[config.mk]
export PLATFORM = ihp-sg13g2
export DESIGN_NAME = root3_share_sched_flat
export DESIGN_NICKNAME = d
export VERILOG_FILES = /design/src/rtl/root3_share_sched_if.sv /design/src/rtl/root3_share_sched.sv /design/src/flat_wrapper.sv
export SDC_FILE = /design/constraint.sdc
export NUM_CORES = 1
export LEC_CHECK = 0
export BUFFER_PORTS_ARGS = -buffer_cell sg13g2_buf_2
export CELL_PAD_IN_SITES_DETAIL_PLACEMENT = 0
export CELL_PAD_IN_SITES_GLOBAL_PLACEMENT = 1
export CORE_MARGIN = 20
export CORE_UTILIZATION = 35
export CTS_BUF_LIST = sg13g2_buf_4 sg13g2_buf_8
export DETAILED_ROUTE_END_ITERATION = 8
export PLACE_DENSITY = 0.75
export SYNTH_ARGS = -nofsm -noshare
export SYNTH_HDL_FRONTEND = slang
export SYNTH_SLANG_ARGS = --single-unit
export TNS_END_PERCENT = 10
[constraint.sdc]
create_clock -name clk -period 4.7 [get_ports clk]
set_input_delay 0.235 -clock clk [delete_from_list [all_inputs] [get_ports clk]]
set_output_delay 0.235 -clock clk [all_outputs]
set_load 0.01 [all_outputs]
[src/rtl/root3_share_sched_if.sv]
// Handshake bundle for the shared cube-root scheduler: input triple, output triple, core link.
// Latency: none (wiring only).
// Backpressure: valid/ready on both triple streams; the core link has no flow control.
//
// Ports of modport master (scheduler side):
//   in:  in_valid, in_a/b/c, out_ready, core_y
//   out: in_ready, out_valid, out_a/b/c, core_x
// Modport slave is the mirror image (source/sink/core side).
interface root3_share_sched_if #(
  parameter int DSIZE = 16
);
  logic             in_valid;
  logic             in_ready;
  logic [DSIZE-1:0] in_a;
  logic [DSIZE-1:0] in_b;
  logic [DSIZE-1:0] in_c;
  logic [DSIZE-1:0] core_x;
  logic [DSIZE-1:0] core_y;
  logic             out_valid;
  logic             out_ready;
  logic [DSIZE-1:0] out_a;
  logic [DSIZE-1:0] out_b;
  logic [DSIZE-1:0] out_c;

  modport master (
    input  in_valid, in_a, in_b, in_c, core_y, out_ready,
    output in_ready, core_x, out_valid, out_a, out_b, out_c
  );

  modport slave (
    output in_valid, in_a, in_b, in_c, core_y, out_ready,
    input  in_ready, core_x, out_valid, out_a, out_b, out_c
  );
endinterface

[src/rtl/root3_share_sched.sv]
// Shares one free-running LAT-cycle cube-root core across the three channels of a pixel.
// Latency: accept in cycle T -> out_valid in cycle T+LAT+4 when the output register is free.
// Backpressure: at most 2 triples in flight (output register + collector); in_ready drops
//   until a pop, combinationally re-opened by out_valid & out_ready.
//
// Ports:
//   clk, rst      : rising-edge clock, asynchronous active-high reset
//   io_bus        : root3_share_sched_if.master (input triple, output triple, core_x/core_y)
//   o_done_cnt    : saturating completed-triple counter, only when ROOT3_SCHED_CNT_EN is defined
// Optional feature macro: ROOT3_SCHED_CNT_EN
module root3_share_sched #(
  parameter int DSIZE = 16,
  parameter int LAT   = 3
) (
  input  logic                  clk,
  input  logic                  rst,
  root3_share_sched_if.master   io_bus
`ifdef ROOT3_SCHED_CNT_EN
  ,
  output logic [15:0]           o_done_cnt
`endif
);

  typedef enum logic [1:0] {IDLE, ISS_A, ISS_B, ISS_C} state_t;

  typedef struct packed {
    logic       tv;
    logic [1:0] idx;
  } tag_t;

  state_t           r_state;
  logic [DSIZE-1:0] r_b;
  logic [DSIZE-1:0] r_c;
  logic [DSIZE-1:0] r_core_x;
  tag_t             r_tag [LAT];
  logic [1:0]       r_cred;
  logic [DSIZE-1:0] r_coll_a;
  logic [DSIZE-1:0] r_coll_b;
  logic [DSIZE-1:0] r_coll_c;
  logic             r_coll_full;
  logic             r_out_valid;
  logic [DSIZE-1:0] r_out_a;
  logic [DSIZE-1:0] r_out_b;
  logic [DSIZE-1:0] r_out_c;

  logic w_in_ready;
  logic w_hs_in;
  logic w_hs_out;
  tag_t w_tag_in;
  tag_t w_tag_out;

  assign w_hs_out   = r_out_valid & io_bus.out_ready;
  // Popping this cycle frees a credit, so a new triple may enter in the same cycle.
  assign w_in_ready = ((r_state == IDLE) || (r_state == ISS_C)) &&
                      ((r_cred < 2'd2) || w_hs_out) && !rst;
  assign w_hs_in    = io_bus.in_valid & w_in_ready;
  assign w_tag_out  = r_tag[LAT-1];

  // Tag entering the pipe describes the sample currently on core_x.
  always_comb begin
    w_tag_in = '0;
    case (r_state)
      ISS_A:   w_tag_in = '{tv: 1'b1, idx: 2'd0};
      ISS_B:   w_tag_in = '{tv: 1'b1, idx: 2'd1};
      ISS_C:   w_tag_in = '{tv: 1'b1, idx: 2'd2};
      default: w_tag_in = '0;
    endcase
  end

  // Issue FSM; core_x is registered alongside the next state so it matches the state it is in.
  // Channel a goes straight from the input to core_x, so only b and c need holding.
  always_ff @(posedge clk or posedge rst) begin
    if (rst) begin
      r_state  <= IDLE;
      r_b      <= '0;
      r_c      <= '0;
      r_core_x <= '0;
    end else begin
      case (r_state)
        IDLE, ISS_C: begin
          if (w_hs_in) begin
            r_state  <= ISS_A;
            r_b      <= io_bus.in_b;
            r_c      <= io_bus.in_c;
            r_core_x <= io_bus.in_a;
          end else begin
            r_state  <= IDLE;
            r_core_x <= '0;
          end
        end
        ISS_A: begin
          r_state  <= ISS_B;
          r_core_x <= r_b;
        end
        ISS_B: begin
          r_state  <= ISS_C;
          r_core_x <= r_c;
        end
      endcase
    end
  end

  // Tag pipe mirrors the core latency so each core_y arrives with its channel index.
  always_ff @(posedge clk or posedge rst) begin
    if (rst) begin
      for (int i = 0; i < LAT; i++) r_tag[i] <= '0;
    end else begin
      r_tag[0] <= w_tag_in;
      for (int i = 1; i < LAT; i++) r_tag[i] <= r_tag[i-1];
    end
  end

  always_ff @(posedge clk or posedge rst) begin
    if (rst) begin
      r_cred <= '0;
    end else begin
      case ({w_hs_in, w_hs_out})
        2'b10:   r_cred <= r_cred + 2'd1;
        2'b01:   r_cred <= r_cred - 2'd1;
        default: r_cred <= r_cred;
      endcase
    end
  end

  // Collector and output register. The credit limit guarantees a completion never
  // meets a full collector, so completion and collector drain are mutually exclusive.
  always_ff @(posedge clk or posedge rst) begin
    if (rst) begin
      r_coll_a    <= '0;
      r_coll_b    <= '0;
      r_coll_c    <= '0;
      r_coll_full <= 1'b0;
      r_out_valid <= 1'b0;
      r_out_a     <= '0;
      r_out_b     <= '0;
      r_out_c     <= '0;
    end else begin
      if (w_tag_out.tv && (w_tag_out.idx == 2'd0)) r_coll_a <= io_bus.core_y;
      if (w_tag_out.tv && (w_tag_out.idx == 2'd1)) r_coll_b <= io_bus.core_y;

      if (w_tag_out.tv && (w_tag_out.idx == 2'd2)) begin
        if (!r_out_valid || w_hs_out) begin
          // Slot c bypasses the collector so the output loads with no bubble.
          r_out_valid <= 1'b1;
          r_out_a     <= r_coll_a;
          r_out_b     <= r_coll_b;
          r_out_c     <= io_bus.core_y;
        end else begin
          r_coll_c    <= io_bus.core_y;
          r_coll_full <= 1'b1;
        end
      end else if (w_hs_out) begin
        if (r_coll_full) begin
          r_out_a     <= r_coll_a;
          r_out_b     <= r_coll_b;
          r_out_c     <= r_coll_c;
          r_coll_full <= 1'b0;
        end else begin
          r_out_valid <= 1'b0;
        end
      end
    end
  end

  assign io_bus.in_ready  = w_in_ready;
  assign io_bus.core_x    = r_core_x;
  assign io_bus.out_valid = r_out_valid;
  assign io_bus.out_a     = r_out_a;
  assign io_bus.out_b     = r_out_b;
  assign io_bus.out_c     = r_out_c;

`ifdef ROOT3_SCHED_CNT_EN
  logic [15:0] r_done_cnt;

  always_ff @(posedge clk or posedge rst) begin
    if (rst) begin
      r_done_cnt <= '0;
    end else if (w_hs_out && (r_done_cnt != 16'hFFFF)) begin
      r_done_cnt <= r_done_cnt + 16'd1;
    end
  end

  assign o_done_cnt = r_done_cnt;
`endif

endmodule

[src/flat_wrapper.sv]
// flat-port wrapper written by rule: the top's interface ports become plain ports
module root3_share_sched_flat 
#(
  parameter int DSIZE = 16,
  parameter int LAT   = 3
)
  (clk, rst, io_bus_in_valid, io_bus_in_a, io_bus_in_b, io_bus_in_c, io_bus_core_y, io_bus_out_ready, io_bus_in_ready, io_bus_core_x, io_bus_out_valid, io_bus_out_a, io_bus_out_b, io_bus_out_c);
  root3_share_sched_if #(.DSIZE(DSIZE)) io_bus_i ();
  input  logic clk;
  input  logic rst;
  input wire logic [$bits(io_bus_i.in_valid)-1:0] io_bus_in_valid;
  input wire logic [$bits(io_bus_i.in_a)-1:0] io_bus_in_a;
  input wire logic [$bits(io_bus_i.in_b)-1:0] io_bus_in_b;
  input wire logic [$bits(io_bus_i.in_c)-1:0] io_bus_in_c;
  input wire logic [$bits(io_bus_i.core_y)-1:0] io_bus_core_y;
  input wire logic [$bits(io_bus_i.out_ready)-1:0] io_bus_out_ready;
  output wire logic [$bits(io_bus_i.in_ready)-1:0] io_bus_in_ready;
  output wire logic [$bits(io_bus_i.core_x)-1:0] io_bus_core_x;
  output wire logic [$bits(io_bus_i.out_valid)-1:0] io_bus_out_valid;
  output wire logic [$bits(io_bus_i.out_a)-1:0] io_bus_out_a;
  output wire logic [$bits(io_bus_i.out_b)-1:0] io_bus_out_b;
  output wire logic [$bits(io_bus_i.out_c)-1:0] io_bus_out_c;
  assign io_bus_i.in_valid = io_bus_in_valid;
  assign io_bus_i.in_a = io_bus_in_a;
  assign io_bus_i.in_b = io_bus_in_b;
  assign io_bus_i.in_c = io_bus_in_c;
  assign io_bus_i.core_y = io_bus_core_y;
  assign io_bus_i.out_ready = io_bus_out_ready;
  assign io_bus_in_ready = io_bus_i.in_ready;
  assign io_bus_core_x = io_bus_i.core_x;
  assign io_bus_out_valid = io_bus_i.out_valid;
  assign io_bus_out_a = io_bus_i.out_a;
  assign io_bus_out_b = io_bus_i.out_b;
  assign io_bus_out_c = io_bus_i.out_c;
  root3_share_sched #(.DSIZE(DSIZE), .LAT(LAT)) u_core (.clk(clk), .rst(rst), .io_bus(io_bus_i));
endmodule
==> run_summary.xml, run 1 <==
<?xml version="1.0" encoding="UTF-8"?>
<metrics>
  <group name="outcome">
    <metric name="run_status" unit="">finished with violations</metric>
    <metric name="violated_checks" unit="">max-fanout violations</metric>
  </group>
  <group name="worst_setup_path">
    <metric name="critical_path.max_fanout" unit="">8</metric>
    <metric name="crit_arrival" unit="ns">2.11</metric>
    <metric name="critical_path_class" unit="">reg2reg</metric>
    <metric name="setup.worst_path.start" unit="">u_core.r_tag[0]$_DFF_PP0_</metric>
    <metric name="regToRegSetupSlack" unit="ns">2.77</metric>
    <metric name="worst_setup_path_start_kind" unit="">flip-flop</metric>
    <metric name="end_kind" unit="">flip-flop</metric>
    <metric name="worst_ep_required_time" unit="ns">4.88</metric>
    <metric name="critical_path.reg2reg.startpoint" unit="">u_core.r_tag[0]$_DFF_PP0_</metric>
  </group>
  <group name="timing">
    <metric name="hold_violation_total_from_the_final_report" unit="">0</metric>
    <metric name="report.final.setup_viol" unit="">0</metric>
    <metric name="timing.max_slew.rel_slack" unit="%">78.2</metric>
    <metric name="pins_over_their_fanout_limit" unit="">1</metric>
    <metric name="maxSlewViolCount" unit="">0</metric>
    <metric name="timing_worst_slew_pin_value" unit="ns">0.548</metric>
    <metric name="timing.final.crit_share" unit="%">41.1</metric>
    <metric name="setup_ws" unit="ns">2.77</metric>
    <metric name="worst_clock_skew" unit="ns">0.00497</metric>
    <metric name="whs" unit="ns">0.107</metric>
    <metric name="achievable-frequency" unit="MHz">517</metric>
    <metric name="timing.setup.tns" unit="ns">0</metric>
    <metric name="finalWorstPathRequiredPeriod" unit="ns">1.93</metric>
    <metric name="rsz0062_at_grt" unit="">false</metric>
  </group>
  <group name="synthesis">
    <metric name="synth.yosys.warnings" unit="">1</metric>
    <metric name="synth_area_leader_cell" unit="">sg13g2_dfrbpq_1</metric>
    <metric name="synthesized_netlist_cell_count" unit="">411</metric>
    <metric name="synth.yosys.seq_area_share" unit="%">67.0</metric>
    <metric name="synth_top_cells_by_area" unit="">sg13g2_dfrbpq_1 (67%), sg13g2_mux2_1 (22%), sg13g2_a22oi_1 (1.6%)</metric>
    <metric name="synth_top_area_share" unit="%">67.0</metric>
    <metric name="synth_area_per_cell" unit="sq um">28.3</metric>
    <metric name="cell_area_synth" unit="sq um">11600</metric>
    <metric name="synth_seq_cells" unit="">159</metric>
    <metric name="synth_cell_types" unit="">26</metric>
    <metric name="synthesis.nets" unit="">479</metric>
  </group>
  <group name="layout">
    <metric name="nFillCells" unit="">1855</metric>
    <metric name="antennaDiodeCount" unit="">0</metric>
    <metric name="layout-drive-gt1-share" unit="%">29.9</metric>
    <metric name="area_growth_syn_to_layout" unit="%">19.4</metric>
    <metric name="final_core_util" unit="%">42.9</metric>
    <metric name="final-instance-count-excl-fill" unit="">619</metric>
    <metric name="finish.net_count" unit="">688</metric>
  </group>
  <group name="drt">
    <metric name="number_of_violations_reported_at_the_end_of_detailed_routing_iteration_0" unit="">93</metric>
    <metric name="totalWireLength" unit="mm">20.2</metric>
    <metric name="firstDrtPassIters" unit="">4</metric>
    <metric name="route.detailed.wl_per_inst" unit="microns">32.7</metric>
    <metric name="drc" unit="">0</metric>
    <metric name="post_drt_via_cell_ratio" unit="">5.95</metric>
    <metric name="antenna_violating_nets_post_route" unit="">0</metric>
    <metric name="detailroute.via_count" unit="">3685</metric>
  </group>
  <group name="die">
    <metric name="initial_util" unit="%">36.0</metric>
    <metric name="io_pins" unit="">134</metric>
    <metric name="die_height" unit="microns">222</metric>
    <metric name="fp.dieW" unit="microns">222</metric>
    <metric name="floorplan.rows" unit="">47</metric>
    <metric name="core-area" unit="sq um">32300</metric>
    <metric name="taps" unit="">0</metric>
    <metric name="fp.dieArea" unit="sq um">49400</metric>
  </group>
  <group name="place">
    <metric name="place.detailed.hpwl" unit="mm">15.7</metric>
    <metric name="portBuffers" unit="">133</metric>
    <metric name="finalWeightedCongestion" unit="">0.560</metric>
    <metric name="place_worst_setup_slack" unit="ns">2.78</metric>
    <metric name="numPlacedInstances" unit="">569</metric>
  </group>
  <group name="job">
    <metric name="count_of_maximum_capacitance_violations" unit="">0</metric>
  </group>
  <group name="cts">
    <metric name="postCtsSetupBuffers" unit="">0</metric>
    <metric name="cts.repair.resized" unit="">0</metric>
    <metric name="numCtsBuffers" unit="">49</metric>
    <metric name="cts_sinks" unit="">159</metric>
    <metric name="clock_latency" unit="ns">0.30</metric>
    <metric name="clock_tree_from_tritoncts" unit="">done</metric>
    <metric name="clkTransAtPathRegs" unit="ns">0.03</metric>
    <metric name="clk_path_buf_depth" unit="">3</metric>
    <metric name="post_cts_hold_buffer_count" unit="">0</metric>
    <metric name="clock_tree.htree_level_count" unit="">5</metric>
    <metric name="root_buffer" unit="">sg13g2_buf_8</metric>
  </group>
  <group name="global_routing">
    <metric name="global_route.overflow_total" unit="">0</metric>
    <metric name="largest_net_degree_at_the_start_of_global_routing" unit="">17</metric>
    <metric name="grt_pass1_vias" unit="">4329</metric>
    <metric name="first_pass_grt_wire_length" unit="mm">31.1</metric>
    <metric name="gr-usage-all-layers" unit="%">5.63</metric>
    <metric name="antenna_violations_before_repair" unit="">0</metric>
  </group>
  <group name="power_and_ir_drop">
    <metric name="power_density" unit="nW/um^2">374</metric>
    <metric name="vdd_ir_drop_max" unit="mV">3.43</metric>
    <metric name="power_leakage" unit="nW">1260</metric>
  </group>
  <group name="min_path">
    <metric name="timing.hold.worst.class" unit="">in2reg</metric>
    <metric name="min-delay-start" unit="">io_bus_in_a[9]</metric>
  </group>
</metrics>
==> metrics by stage <==
stage               area, sq um  total power, mW
floorplan                 11600             3.74
global placement          12700             4.03
detailed placement        12700             4.08
CTS                       13900             5.24
global route              13900             5.43
finish                    13900             5.19
==> cell families (layout without fill, tap and decap cells) <==
group	Yosys count	in the layout	share of synthesized area, %
muxes	144	144	22.5
AOI/OAI and AO/OA	38	38	3.26
buffers and inverters	47	255	5.09
and+or+nand+nor	21	21	1.89
xor gates and xnor gates	2	2	0.250
DFF	159	159	67.0
==> power breakdown <==
part / total (mW) / switching, mW / internal [mW]
registers: 2.93 / 0.208 / 2.72
logic: 1.10 / 0.429 / 0.672
clock network: 1.15 / 0.389 / 0.762
total: 5.19 / 1.03 / 4.16
==> final timing paths <==
| kind | endpoint | depth (start not counted) |
|---|---|---|
| max | u_core.io_bus.out_b[0]$_DFFE_PP0P_ | 5 |
| min | u_core.io_bus.core_x[9]$_DFF_PP0_ | 3 |
| max reg2reg | u_core.io_bus.out_b[0]$_DFFE_PP0P_ | 5 |
| min reg2reg | u_core.r_tag[1]$_DFF_PP0_ | 0 |
| max in group asynchronous | u_core.r_coll_a[15]$_DFFE_PP0P_ | 7 |
| min in group asynchronous | u_core.r_b[3]$_DFFE_PP0P_ | 2 |
==> area by class of cell <==
| class | instances | area, sq um | share of cell area [%] |
|---|---|---|---|
| inverter | 22 | 120 | 0.863 |
| timing repair buffer | 183 | 1570 | 11.3 |
| clock inverter | 1 | 5.44 | 0.0392 |
| sequential | 159 | 7790 | 56.1 |
| multi-input combinational | 205 | 3240 | 23.3 |
| clock buffer | 49 | 1160 | 8.33 |
==> Yosys cell counts <==
cell type,number
sg13g2_a22oi_1,17
sg13g2_nand3b_1,2
sg13g2_and2_1,2
sg13g2_inv_1,22
sg13g2_buf_4,4
sg13g2_or4_1,1
sg13g2_nor2b_1,1
sg13g2_a21oi_1,1
sg13g2_nand2b_1,1
sg13g2_dfrbpq_1,159
sg13g2_nand3_1,1
sg13g2_nor2b_2,1
sg13g2_xnor2_1,2
sg13g2_nand2_1,4
sg13g2_buf_1,5
sg13g2_a21o_1,1
sg13g2_buf_8,6
sg13g2_o21ai_1,19
sg13g2_nand4_1,1
sg13g2_nor3_1,3
sg13g2_buf_2,6
sg13g2_nand2b_2,1
sg13g2_buf_16,4
sg13g2_nor4_2,1
sg13g2_or2_1,2
sg13g2_mux2_1,144
==> cells in the final DEF, fill, tap and decap left out, drive strengths merged <==
master	Yosys	routed
nor4	1	1
dfrbpq	159	159
o21ai	19	19
nand4	1	1
and2	2	2
xnor2	2	2
nand2b	2	2
or4	1	1
nand2	4	4
nor2b	2	2
a21oi	1	1
nor3	3	3
or2	2	2
mux2	144	144
nand3	1	1
nand3b	2	2
a22oi	17	17
a21o	1	1
buf	25	232
inv	22	23
==> layer usage <==
metal	wire length, microns	GRT usage [%]	up-vias	part of all wire, %
Metal1	-	-	1998	-
Metal2	10000	12.6	1675	50
Metal3	10200	10.1	12	50
Metal4	39	0	0	0.19
Metal5	0	0	-	0
==> critical path, cell delays in order, from the launching register on <==
cell and delay [ns]:
sg13g2_dfrbpq_1 0.18, sg13g2_nand3b_1 0.36, sg13g2_a22oi_1 0.52, sg13g2_buf_1 0.28
sg13g2_buf_1 0.25, sg13g2_mux2_1 0.21
==> sequential cells by signal (all words and copies together), names as in the netlist <==
name	cells
u_core.r_coll_b	16
u_core.io_bus.out_a	16
u_core.r_tag	9
u_core.r_cred	2
u_core.r_coll_a	16
u_core.r_state	2
u_core.io_bus.out_b	16
u_core.io_bus.out_c	16
u_core.r_c	16
u_core.r_coll_c	16
u_core.io_bus.out_valid	1
u_core.r_coll_full	1
u_core.io_bus.core_x	16
u_core.r_b	16
Power figures use the tool's default switching activity.
==> run 2, diff against run 1 <==
==> constraint.sdc (replaced) <==
create_clock -name clk -period 2 [get_ports clk]
set_input_delay 0.1 -clock clk [delete_from_list [all_inputs] [get_ports clk]]
set_output_delay 0.1 -clock clk [all_outputs]
set_load 0.01 [all_outputs]
==> run 2 against run 1 <==
Net effect: the flow still finishes with violations (max-fanout violations); critical endpoint is now u_core.r_c[4]$_DFFE_PP0P_; sequential share of layout area decreased by 3.6 points; routed wire length up 5.3%; global-route usage grew 0.20 points; core utilization up 2.9 points; setup slack lost 2.2 ns; maximum frequency increased by 35%; clock skew is essentially flat; sequential power up 140%; final cell count grew 10%.
==> run_summary.xml, run 2 (synthesis results as in run 1) <==
<?xml version="1.0" encoding="UTF-8"?>
<metrics>
  <group name="outcome">
    <metric name="run_status" unit="">finished with violations</metric>
    <metric name="violated_checks" unit="">max-fanout violations</metric>
  </group>
  <group name="place">
    <metric name="finalWeightedCongestion" unit="">0.558</metric>
    <metric name="portBuffers" unit="">133</metric>
    <metric name="place_worst_setup_slack" unit="ns">0.593</metric>
    <metric name="place.detailed.hpwl" unit="mm">15.8</metric>
  </group>
  <group name="die">
    <metric name="initial_util" unit="%">36.0</metric>
    <metric name="fp.dieArea" unit="sq um">49400</metric>
    <metric name="core-area" unit="sq um">32300</metric>
    <metric name="taps" unit="">0</metric>
    <metric name="io_pins" unit="">134</metric>
    <metric name="die_height" unit="microns">222</metric>
    <metric name="fp.dieW" unit="microns">222</metric>
    <metric name="floorplan.rows" unit="">47</metric>
  </group>
  <group name="cts">
    <metric name="cts_sinks" unit="">159</metric>
    <metric name="numCtsBuffers" unit="">49</metric>
    <metric name="clock_latency" unit="ns">0.30</metric>
    <metric name="clk_path_buf_depth" unit="">3</metric>
    <metric name="root_buffer" unit="">sg13g2_buf_8</metric>
    <metric name="postCtsSetupBuffers" unit="">0</metric>
    <metric name="cts.repair.resized" unit="">0</metric>
    <metric name="post_cts_hold_buffer_count" unit="">50</metric>
    <metric name="clock_tree_from_tritoncts" unit="">done</metric>
    <metric name="clkTransAtPathRegs" unit="ns">0.03</metric>
    <metric name="clock_tree.htree_level_count" unit="">5</metric>
  </group>
  <group name="drt">
    <metric name="post_drt_via_cell_ratio" unit="">5.89</metric>
    <metric name="totalWireLength" unit="mm">21.3</metric>
    <metric name="detailroute.via_count" unit="">4014</metric>
    <metric name="firstDrtPassIters" unit="">4</metric>
    <metric name="route.detailed.wl_per_inst" unit="microns">31.3</metric>
    <metric name="antenna_violating_nets_post_route" unit="">0</metric>
    <metric name="number_of_violations_reported_at_the_end_of_detailed_routing_iteration_0" unit="">108</metric>
    <metric name="drc" unit="">0</metric>
  </group>
  <group name="worst_setup_path">
    <metric name="critical_path_class" unit="">reg2reg</metric>
    <metric name="r2r_cells" unit="">6</metric>
    <metric name="critical_path.reg2reg.startpoint" unit="">u_core.r_state[1]$_DFF_PP0_</metric>
    <metric name="cp.buffers_inverters" unit="">2</metric>
    <metric name="ordered_cell_list_for_the_critical_path" unit="">nor2b_1 -&gt; nor4_2 -&gt; nand2b_2 -&gt; buf_1 -&gt; buf_1 -&gt; mux2_1</metric>
    <metric name="worst_setup_path_start_kind" unit="">flip-flop</metric>
    <metric name="critical_path.max_fanout" unit="">8</metric>
    <metric name="setup.worst_path.start" unit="">u_core.r_state[1]$_DFF_PP0_</metric>
    <metric name="worst_ep_required_time" unit="ns">2.18</metric>
    <metric name="cell_repeated_most_along_the_worst_path" unit="">sg13g2_buf_1</metric>
    <metric name="worst_r2r_endpoint" unit="">u_core.r_c[4]$_DFFE_PP0P_</metric>
    <metric name="critPathSlowestCell" unit="">sg13g2_nor4_2</metric>
    <metric name="crit_arrival" unit="ns">1.62</metric>
    <metric name="critPathMaxStageDelay" unit="ns">0.23</metric>
    <metric name="end_kind" unit="">flip-flop</metric>
    <metric name="regToRegSetupSlack" unit="ns">0.57</metric>
    <metric name="critical-path-top-delay-family" unit="">simple AND/OR/NAND/NOR gates</metric>
  </group>
  <group name="global_routing">
    <metric name="global_route.overflow_total" unit="">0</metric>
    <metric name="grt_pass1_vias" unit="">4572</metric>
    <metric name="first_pass_grt_wire_length" unit="mm">32.3</metric>
    <metric name="antenna_violations_before_repair" unit="">0</metric>
    <metric name="largest_net_degree_at_the_start_of_global_routing" unit="">17</metric>
    <metric name="gr-usage-all-layers" unit="%">5.83</metric>
  </group>
  <group name="timing">
    <metric name="worst_clock_skew" unit="ns">0.00540</metric>
    <metric name="timing.max_slew.rel_slack" unit="%">82.3</metric>
    <metric name="whs" unit="ns">0.0226</metric>
    <metric name="rsz0062_at_grt" unit="">false</metric>
    <metric name="finalWorstPathRequiredPeriod" unit="ns">1.43</metric>
    <metric name="pins_over_their_fanout_limit" unit="">1</metric>
    <metric name="setup_ws" unit="ns">0.565</metric>
    <metric name="achievable-frequency" unit="MHz">697</metric>
    <metric name="hold_violation_total_from_the_final_report" unit="">0</metric>
    <metric name="report.final.setup_viol" unit="">0</metric>
    <metric name="maxSlewViolCount" unit="">0</metric>
    <metric name="timing.final.crit_share" unit="%">71.7</metric>
    <metric name="timing_worst_slew_pin_value" unit="ns">0.444</metric>
    <metric name="timing.setup.tns" unit="ns">0</metric>
  </group>
  <group name="power_and_ir_drop">
    <metric name="pwr-share-seq" unit="%">56.0</metric>
    <metric name="power.share.clock" unit="%">22.1</metric>
    <metric name="power_density" unit="nW/um^2">829</metric>
    <metric name="power_leakage" unit="nW">1220</metric>
    <metric name="share_comb_of_total_power" unit="%">21.9</metric>
    <metric name="p_int" unit="mW">9.84</metric>
    <metric name="power.share.switching" unit="%">20.0</metric>
    <metric name="vdd_ir_drop_max" unit="mV">7.35</metric>
    <metric name="p_switching" unit="mW">2.46</metric>
  </group>
  <group name="job">
    <metric name="count_of_maximum_capacitance_violations" unit="">0</metric>
  </group>
  <group name="layout">
    <metric name="finish.net_count" unit="">751</metric>
    <metric name="commonest_non_fill_non_tap_cells_in_the_layout" unit="">sg13g2_dfrbpq_1 (159), sg13g2_mux2_1 (144), sg13g2_buf_2 (137)</metric>
    <metric name="antennaDiodeCount" unit="">0</metric>
    <metric name="nFillCells" unit="">1781</metric>
    <metric name="final_common_cell" unit="">sg13g2_dfrbpq_1</metric>
    <metric name="layout-drive-gt1-share" unit="%">27.9</metric>
    <metric name="area_growth_syn_to_layout" unit="%">27.6</metric>
  </group>
  <group name="min_path">
    <metric name="hold_end" unit="">u_core.r_coll_c[3]$_DFFE_PP0P_</metric>
    <metric name="min-delay-start" unit="">io_bus_core_y[3]</metric>
    <metric name="timing.hold.worst.class" unit="">in2reg</metric>
    <metric name="min_delay_path_depth" unit="">2</metric>
  </group>
</metrics>
## run 2: cell types whose count changed in the layout (fill, tap and decap cells not counted)
cell | previous run | this run
sg13g2_buf_1 | 50 | 56
sg13g2_dlygate4sd3_1 | 0 | 53
sg13g2_buf_2 | 133 | 137
sg13g2_inv_2 | 0 | 1
sg13g2_inv_1 | 23 | 22
## run 2: layout make-up
type                            count  area [sq um]  area share, %
Inverter                           22           122          0.820
Clock buffer                       49          1160           7.79
Timing Repair Buffer              246          2510           17.0
Sequential cell                   159          7790           52.5
Clock inverter                      1          5.44         0.0367
Multi-Input combinational cell    205          3240           21.9
## run 2: metrics by stage
step                instance area, sq um  utilization [%]  cells  power [mW]
global placement                   12800             39.6    579        9.51
finish                             14800             45.9    682        12.3
detailed placement                 12800             39.6    579        9.60
global route                       14800             45.9    682        12.9
floorplan                          11600                -    411        8.75
CTS                                14800             45.7    679        12.4
## run 2: power groups by stage
stage / Combinational, mW / Sequential, mW / Clock [mW]
floorplan: 1.86 / 6.89 / 0
global placement: 2.60 / 6.90 / 0
detailed placement: 2.67 / 6.93 / 0
CTS: 2.73 / 6.92 / 2.76
global route: 2.93 / 7.03 / 2.90
finish: 2.69 / 6.89 / 2.72
## run 2: layer usage
metal   track usage (%)  routed length (microns)  vias to the layer above
Metal5                0                        0                        -
Metal4                0                      128                        0
Metal3             10.1                    10400                       24
Metal2             13.6                    10800                     1864
Metal1                -                        -                     2126
## run 2: worst max path at each step
| stage | end | slack (ns) | cells after the start |
|---|---|---|---|
| after detailed placement | u_core.r_c[3]$_DFFE_PP0P_ | 0.59 | 6 |
| after global placement | u_core.r_c[3]$_DFFE_PP0P_ | 0.64 | 6 |
| after CTS | u_core.r_c[4]$_DFFE_PP0P_ | 0.57 | 6 |
| final | u_core.r_c[4]$_DFFE_PP0P_ | 0.57 | 6 |
| after global routing | u_core.r_b[3]$_DFFE_PP0P_ | 0.43 | 6 |
| after floorplan | u_core.io_bus.core_x[0]$_DFF_PP0_ | 0.31 | 1 |
==> run 3, diff against run 2 <==
--- a/config.mk
+++ b/config.mk
@@ -5,6 +5,7 @@
 export SDC_FILE = /design/constraint.sdc
 export NUM_CORES = 1
 export LEC_CHECK = 0
+export ABC_AREA = 1
 export BUFFER_PORTS_ARGS = -buffer_cell sg13g2_buf_2
 export CELL_PAD_IN_SITES_DETAIL_PLACEMENT = 0
 export CELL_PAD_IN_SITES_GLOBAL_PLACEMENT = 1
@@ -12,7 +13,7 @@
 export CORE_UTILIZATION = 35
 export CTS_BUF_LIST = sg13g2_buf_4 sg13g2_buf_8
 export DETAILED_ROUTE_END_ITERATION = 8
-export PLACE_DENSITY = 0.75
+export PLACE_DENSITY = 0.77
 export SYNTH_ARGS = -nofsm -noshare
 export SYNTH_HDL_FRONTEND = slang
 export SYNTH_SLANG_ARGS = --single-unit
==> constraint.sdc (replaced) <==
create_clock -name clk -period 1.4 [get_ports clk]
set_input_delay 0.07 -clock clk [delete_from_list [all_inputs] [get_ports clk]]
set_output_delay 0.07 -clock clk [all_outputs]
set_load 0.01 [all_outputs]
==> run 3 against run 2 <==
Net effect: the run still ends with max-fanout violations unresolved; area after synthesis down 1.1%; power decreased by 18%; core utilization grew 0.36 points; highest routed layer is now Metal5; sequential power is 13% lower; critical endpoint is now u_core.r_c[11]$_DFFE_PP0P_; non-clock buffer count increased by 4; critical path type unchanged; via count rose by 15%.
==> run_summary.xml, run 3 <==
<?xml version="1.0" encoding="UTF-8"?>
<metrics>
  <group name="drt">
    <metric name="route.detailed.wl_per_inst" unit="microns">28.6</metric>
    <metric name="post_drt_via_cell_ratio" unit="">5.84</metric>
    <metric name="antenna_violating_nets_post_route" unit="">0</metric>
    <metric name="number_of_violations_reported_at_the_end_of_detailed_routing_iteration_0" unit="">157</metric>
    <metric name="firstDrtPassIters" unit="">4</metric>
    <metric name="totalWireLength" unit="mm">22.7</metric>
    <metric name="detailroute.via_count" unit="">4628</metric>
    <metric name="drc" unit="">0</metric>
  </group>
  <group name="synthesis">
    <metric name="synth.yosys.warnings" unit="">1</metric>
    <metric name="synth_area_per_cell" unit="sq um">22.0</metric>
    <metric name="synth.yosys.seq_area_share" unit="%">67.8</metric>
    <metric name="synth_area_leader_cell" unit="">sg13g2_dfrbpq_1</metric>
    <metric name="fraction_of_the_mapped_netlist_area_in_compound_gates" unit="%">9.39</metric>
    <metric name="postSynth.topFlopCell" unit="">sg13g2_dfrbpq_1</metric>
    <metric name="synth_comb_area_leader" unit="">multiplexers</metric>
    <metric name="synth_cell_types" unit="">21</metric>
    <metric name="cell_area_synth" unit="sq um">11500</metric>
    <metric name="netlist_top_cells_count" unit="">sg13g2_dfrbpq_1 (159), sg13g2_o21ai_1 (82), sg13g2_nand2_1 (78)</metric>
    <metric name="synthesized_netlist_cell_count" unit="">523</metric>
    <metric name="synthesis.nets" unit="">591</metric>
    <metric name="synth_top_cells_by_area" unit="">sg13g2_dfrbpq_1 (68%), sg13g2_mux2_1 (10%), sg13g2_o21ai_1 (6.5%)</metric>
    <metric name="post_synthesis_share_of_cell_area_spent_on_and_or_nand_and_nor_gates" unit="%">7.07</metric>
    <metric name="synth_seq_cells" unit="">159</metric>
    <metric name="synth_top_area_share" unit="%">67.8</metric>
    <metric name="synthMuxAreaShare" unit="%">10.1</metric>
    <metric name="synthXorXnorAreaFrac" unit="%">0.126</metric>
    <metric name="synthMostInstantiatedCell" unit="">sg13g2_dfrbpq_1</metric>
  </group>
  <group name="outcome">
    <metric name="violated_checks" unit="">max-fanout violations</metric>
    <metric name="run_status" unit="">finished with violations</metric>
  </group>
  <group name="cts">
    <metric name="post_cts_hold_buffer_count" unit="">49</metric>
    <metric name="clock_latency" unit="ns">0.30</metric>
    <metric name="clkTransAtPathRegs" unit="ns">0.03</metric>
    <metric name="clock_tree.htree_level_count" unit="">5</metric>
    <metric name="clk_path_buf_depth" unit="">3</metric>
    <metric name="clock_tree_from_tritoncts" unit="">done</metric>
    <metric name="cts.repair.resized" unit="">0</metric>
    <metric name="postCtsSetupBuffers" unit="">0</metric>
    <metric name="numCtsBuffers" unit="">49</metric>
    <metric name="root_buffer" unit="">sg13g2_buf_8</metric>
    <metric name="cts_sinks" unit="">159</metric>
  </group>
  <group name="layout">
    <metric name="layout-drive-gt1-share" unit="%">25.6</metric>
    <metric name="commonest_non_fill_non_tap_cells_in_the_layout" unit="">sg13g2_dfrbpq_1 (159), sg13g2_buf_2 (139), sg13g2_o21ai_1 (82)</metric>
    <metric name="area_growth_syn_to_layout" unit="%">29.3</metric>
    <metric name="final_common_cell" unit="">sg13g2_dfrbpq_1</metric>
    <metric name="final-instance-count-excl-fill" unit="">793</metric>
    <metric name="antennaDiodeCount" unit="">0</metric>
    <metric name="finish.net_count" unit="">862</metric>
  </group>
  <group name="power_and_ir_drop">
    <metric name="pwr-share-seq" unit="%">59.2</metric>
    <metric name="vdd_ir_drop_max" unit="mV">9.00</metric>
    <metric name="p_switching" unit="mW">1.45</metric>
    <metric name="power_density" unit="nW/um^2">683</metric>
    <metric name="power.share.switching" unit="%">14.2</metric>
    <metric name="power_leakage" unit="nW">1210</metric>
    <metric name="power.share.clock" unit="%">38.3</metric>
    <metric name="p_int" unit="mW">8.70</metric>
    <metric name="share_comb_of_total_power" unit="%">2.5</metric>
    <metric name="sum_of_internal_switching_and_leakage_power" unit="mW">10.1</metric>
  </group>
  <group name="worst_setup_path">
    <metric name="critical_path.reg2reg.startpoint" unit="">u_core.io_bus.out_valid$_DFFE_PP0P_</metric>
    <metric name="critical_path.max_fanout" unit="">8</metric>
    <metric name="end_kind" unit="">flip-flop</metric>
    <metric name="worst_ep_required_time" unit="ns">1.58</metric>
    <metric name="worst_r2r_endpoint" unit="">u_core.r_c[11]$_DFFE_PP0P_</metric>
    <metric name="worst_setup_path_start_kind" unit="">flip-flop</metric>
    <metric name="critical_path_class" unit="">reg2reg</metric>
    <metric name="r2r_cells" unit="">6</metric>
    <metric name="regToRegSetupSlack" unit="ns">0.17</metric>
    <metric name="crit_arrival" unit="ns">1.41</metric>
  </group>
  <group name="die">
    <metric name="taps" unit="">0</metric>
    <metric name="floorplan.rows" unit="">47</metric>
    <metric name="fp.dieW" unit="microns">221</metric>
    <metric name="core-area" unit="sq um">32100</metric>
    <metric name="fp.dieArea" unit="sq um">48900</metric>
    <metric name="initial_util" unit="%">35.8</metric>
    <metric name="die_height" unit="microns">221</metric>
    <metric name="io_pins" unit="">134</metric>
  </group>
  <group name="timing">
    <metric name="maxSlewViolCount" unit="">0</metric>
    <metric name="worst_clock_skew" unit="ns">0.00510</metric>
    <metric name="timing.setup.tns" unit="ns">0</metric>
    <metric name="timing_worst_slew_pin_value" unit="ns">0.437</metric>
    <metric name="hold_violation_total_from_the_final_report" unit="">0</metric>
    <metric name="finalWorstPathRequiredPeriod" unit="ns">1.23</metric>
    <metric name="timing.max_slew.rel_slack" unit="%">82.6</metric>
    <metric name="report.final.setup_viol" unit="">0</metric>
    <metric name="achievable-frequency" unit="MHz">813</metric>
    <metric name="pins_over_their_fanout_limit" unit="">1</metric>
    <metric name="rsz0062_at_grt" unit="">false</metric>
    <metric name="timing.final.crit_share" unit="%">87.8</metric>
  </group>
  <group name="global_routing">
    <metric name="first_pass_grt_wire_length" unit="mm">34.5</metric>
    <metric name="largest_net_degree_at_the_start_of_global_routing" unit="">17</metric>
    <metric name="grt_pass1_vias" unit="">4931</metric>
    <metric name="global_route.overflow_total" unit="">0</metric>
    <metric name="antenna_violations_before_repair" unit="">0</metric>
    <metric name="gr-usage-all-layers" unit="%">6.15</metric>
  </group>
  <group name="place">
    <metric name="portBuffers" unit="">133</metric>
    <metric name="finalWeightedCongestion" unit="">0.584</metric>
    <metric name="place.detailed.hpwl" unit="mm">16.6</metric>
    <metric name="numPlacedInstances" unit="">694</metric>
  </group>
  <group name="min_path">
    <metric name="min-delay-start" unit="">io_bus_core_y[10]</metric>
    <metric name="hold_end" unit="">u_core.r_coll_c[10]$_DFFE_PP0P_</metric>
    <metric name="timing.hold.worst.class" unit="">in2reg</metric>
    <metric name="min_delay_path_depth" unit="">3</metric>
  </group>
  <group name="job">
    <metric name="count_of_maximum_capacitance_violations" unit="">0</metric>
  </group>
</metrics>
## run 3: metal layers
| metal | vias to the layer above | wire length (microns) | GRT usage [%] |
|---|---|---|---|
| Metal1 | 2422 | - | - |
| Metal3 | 90 | 10400 | 9.97 |
| Metal2 | 2114 | 11700 | 15.2 |
| Metal5 | - | 3 | 0 |
| Metal4 | 2 | 553 | 0.0544 |
## run 3: critical path, stage by stage (launching register included)
cell,delay [ns]
sg13g2_dfrbpq_1,0.20
sg13g2_nand2_1,0.12
sg13g2_a21oi_2,0.11
sg13g2_nand3_1,0.20
sg13g2_buf_4,0.16
sg13g2_buf_1,0.17
sg13g2_mux2_1,0.17
## run 3: kinds of logic (layout without fill, tap and decap cells)
group / count (synthesis) / after routing
AO/OA/AOI/OAI: 115 / 115
multiplexers: 64 / 64
XOR/XNOR: 1 / 1
AND/OR/NAND/NOR: 108 / 108
flip-flops: 159 / 159
buffers and inverters: 76 / 346
## run 3: through the flow
step / util [%] / setup slack, ns / cell area (sq um) / hold WS, ns
after floorplan: - / 0.428 / 11500 / 0.169
after global placement: 40.1 / 0.265 / 12900 / 0.185
after detailed placement: 40.1 / 0.156 / 12900 / 0.185
after CTS: 46.2 / 0.162 / 14900 / 0.00449
after global routing: 46.2 / 0.0529 / 14900 / 0.00954
final: 46.2 / 0.171 / 14900 / 0.0219
## run 3: worst max-delay path by stage
| stage | cells after the start | end | slack (ns) | startpoint |
|---|---|---|---|---|
| after detailed placement | 6 | u_core.r_b[14]$_DFFE_PP0P_ | 0.16 | u_core.io_bus.out_valid$_DFFE_PP0P_ |
| after CTS | 6 | u_core.r_c[7]$_DFFE_PP0P_ | 0.16 | u_core.io_bus.out_valid$_DFFE_PP0P_ |
| after floorplan | 1 | u_core.io_bus.core_x[0]$_DFF_PP0_ | 0.43 | rst |
| after global routing | 6 | u_core.io_bus.core_x[11]$_DFF_PP0_ | 0.05 | u_core.io_bus.out_valid$_DFFE_PP0P_ |
| final | 6 | u_core.r_c[11]$_DFFE_PP0P_ | 0.17 | u_core.io_bus.out_valid$_DFFE_PP0P_ |
| after global placement | 9 | u_core.io_bus.out_c[3]$_DFFE_PP0P_ | 0.27 | u_core.r_tag[2]$_DFF_PP0_ |
## run 3: final cells by class
class / count / area, sq um
sequential: 159 / 7790
multi-input combinational: 288 / 3070
fill: 1766 / 17300
timing repair buffer: 250 / 2590
clock inverter: 1 / 5.44
clock buffer: 49 / 1160
inverter: 46 / 259
## run 3: power groups by stage
| stage | combinational [mW] | sequential (mW) | clock, mW |
|---|---|---|---|
| after floorplan | 0.0601 | 6.05 | 0 |
| after global placement | 0.164 | 6.05 | 0 |
| after detailed placement | 0.169 | 6.05 | 0 |
| after CTS | 0.253 | 6.00 | 3.93 |
| after global routing | 0.276 | 6.00 | 4.12 |
| final | 0.256 | 6.00 | 3.89 |
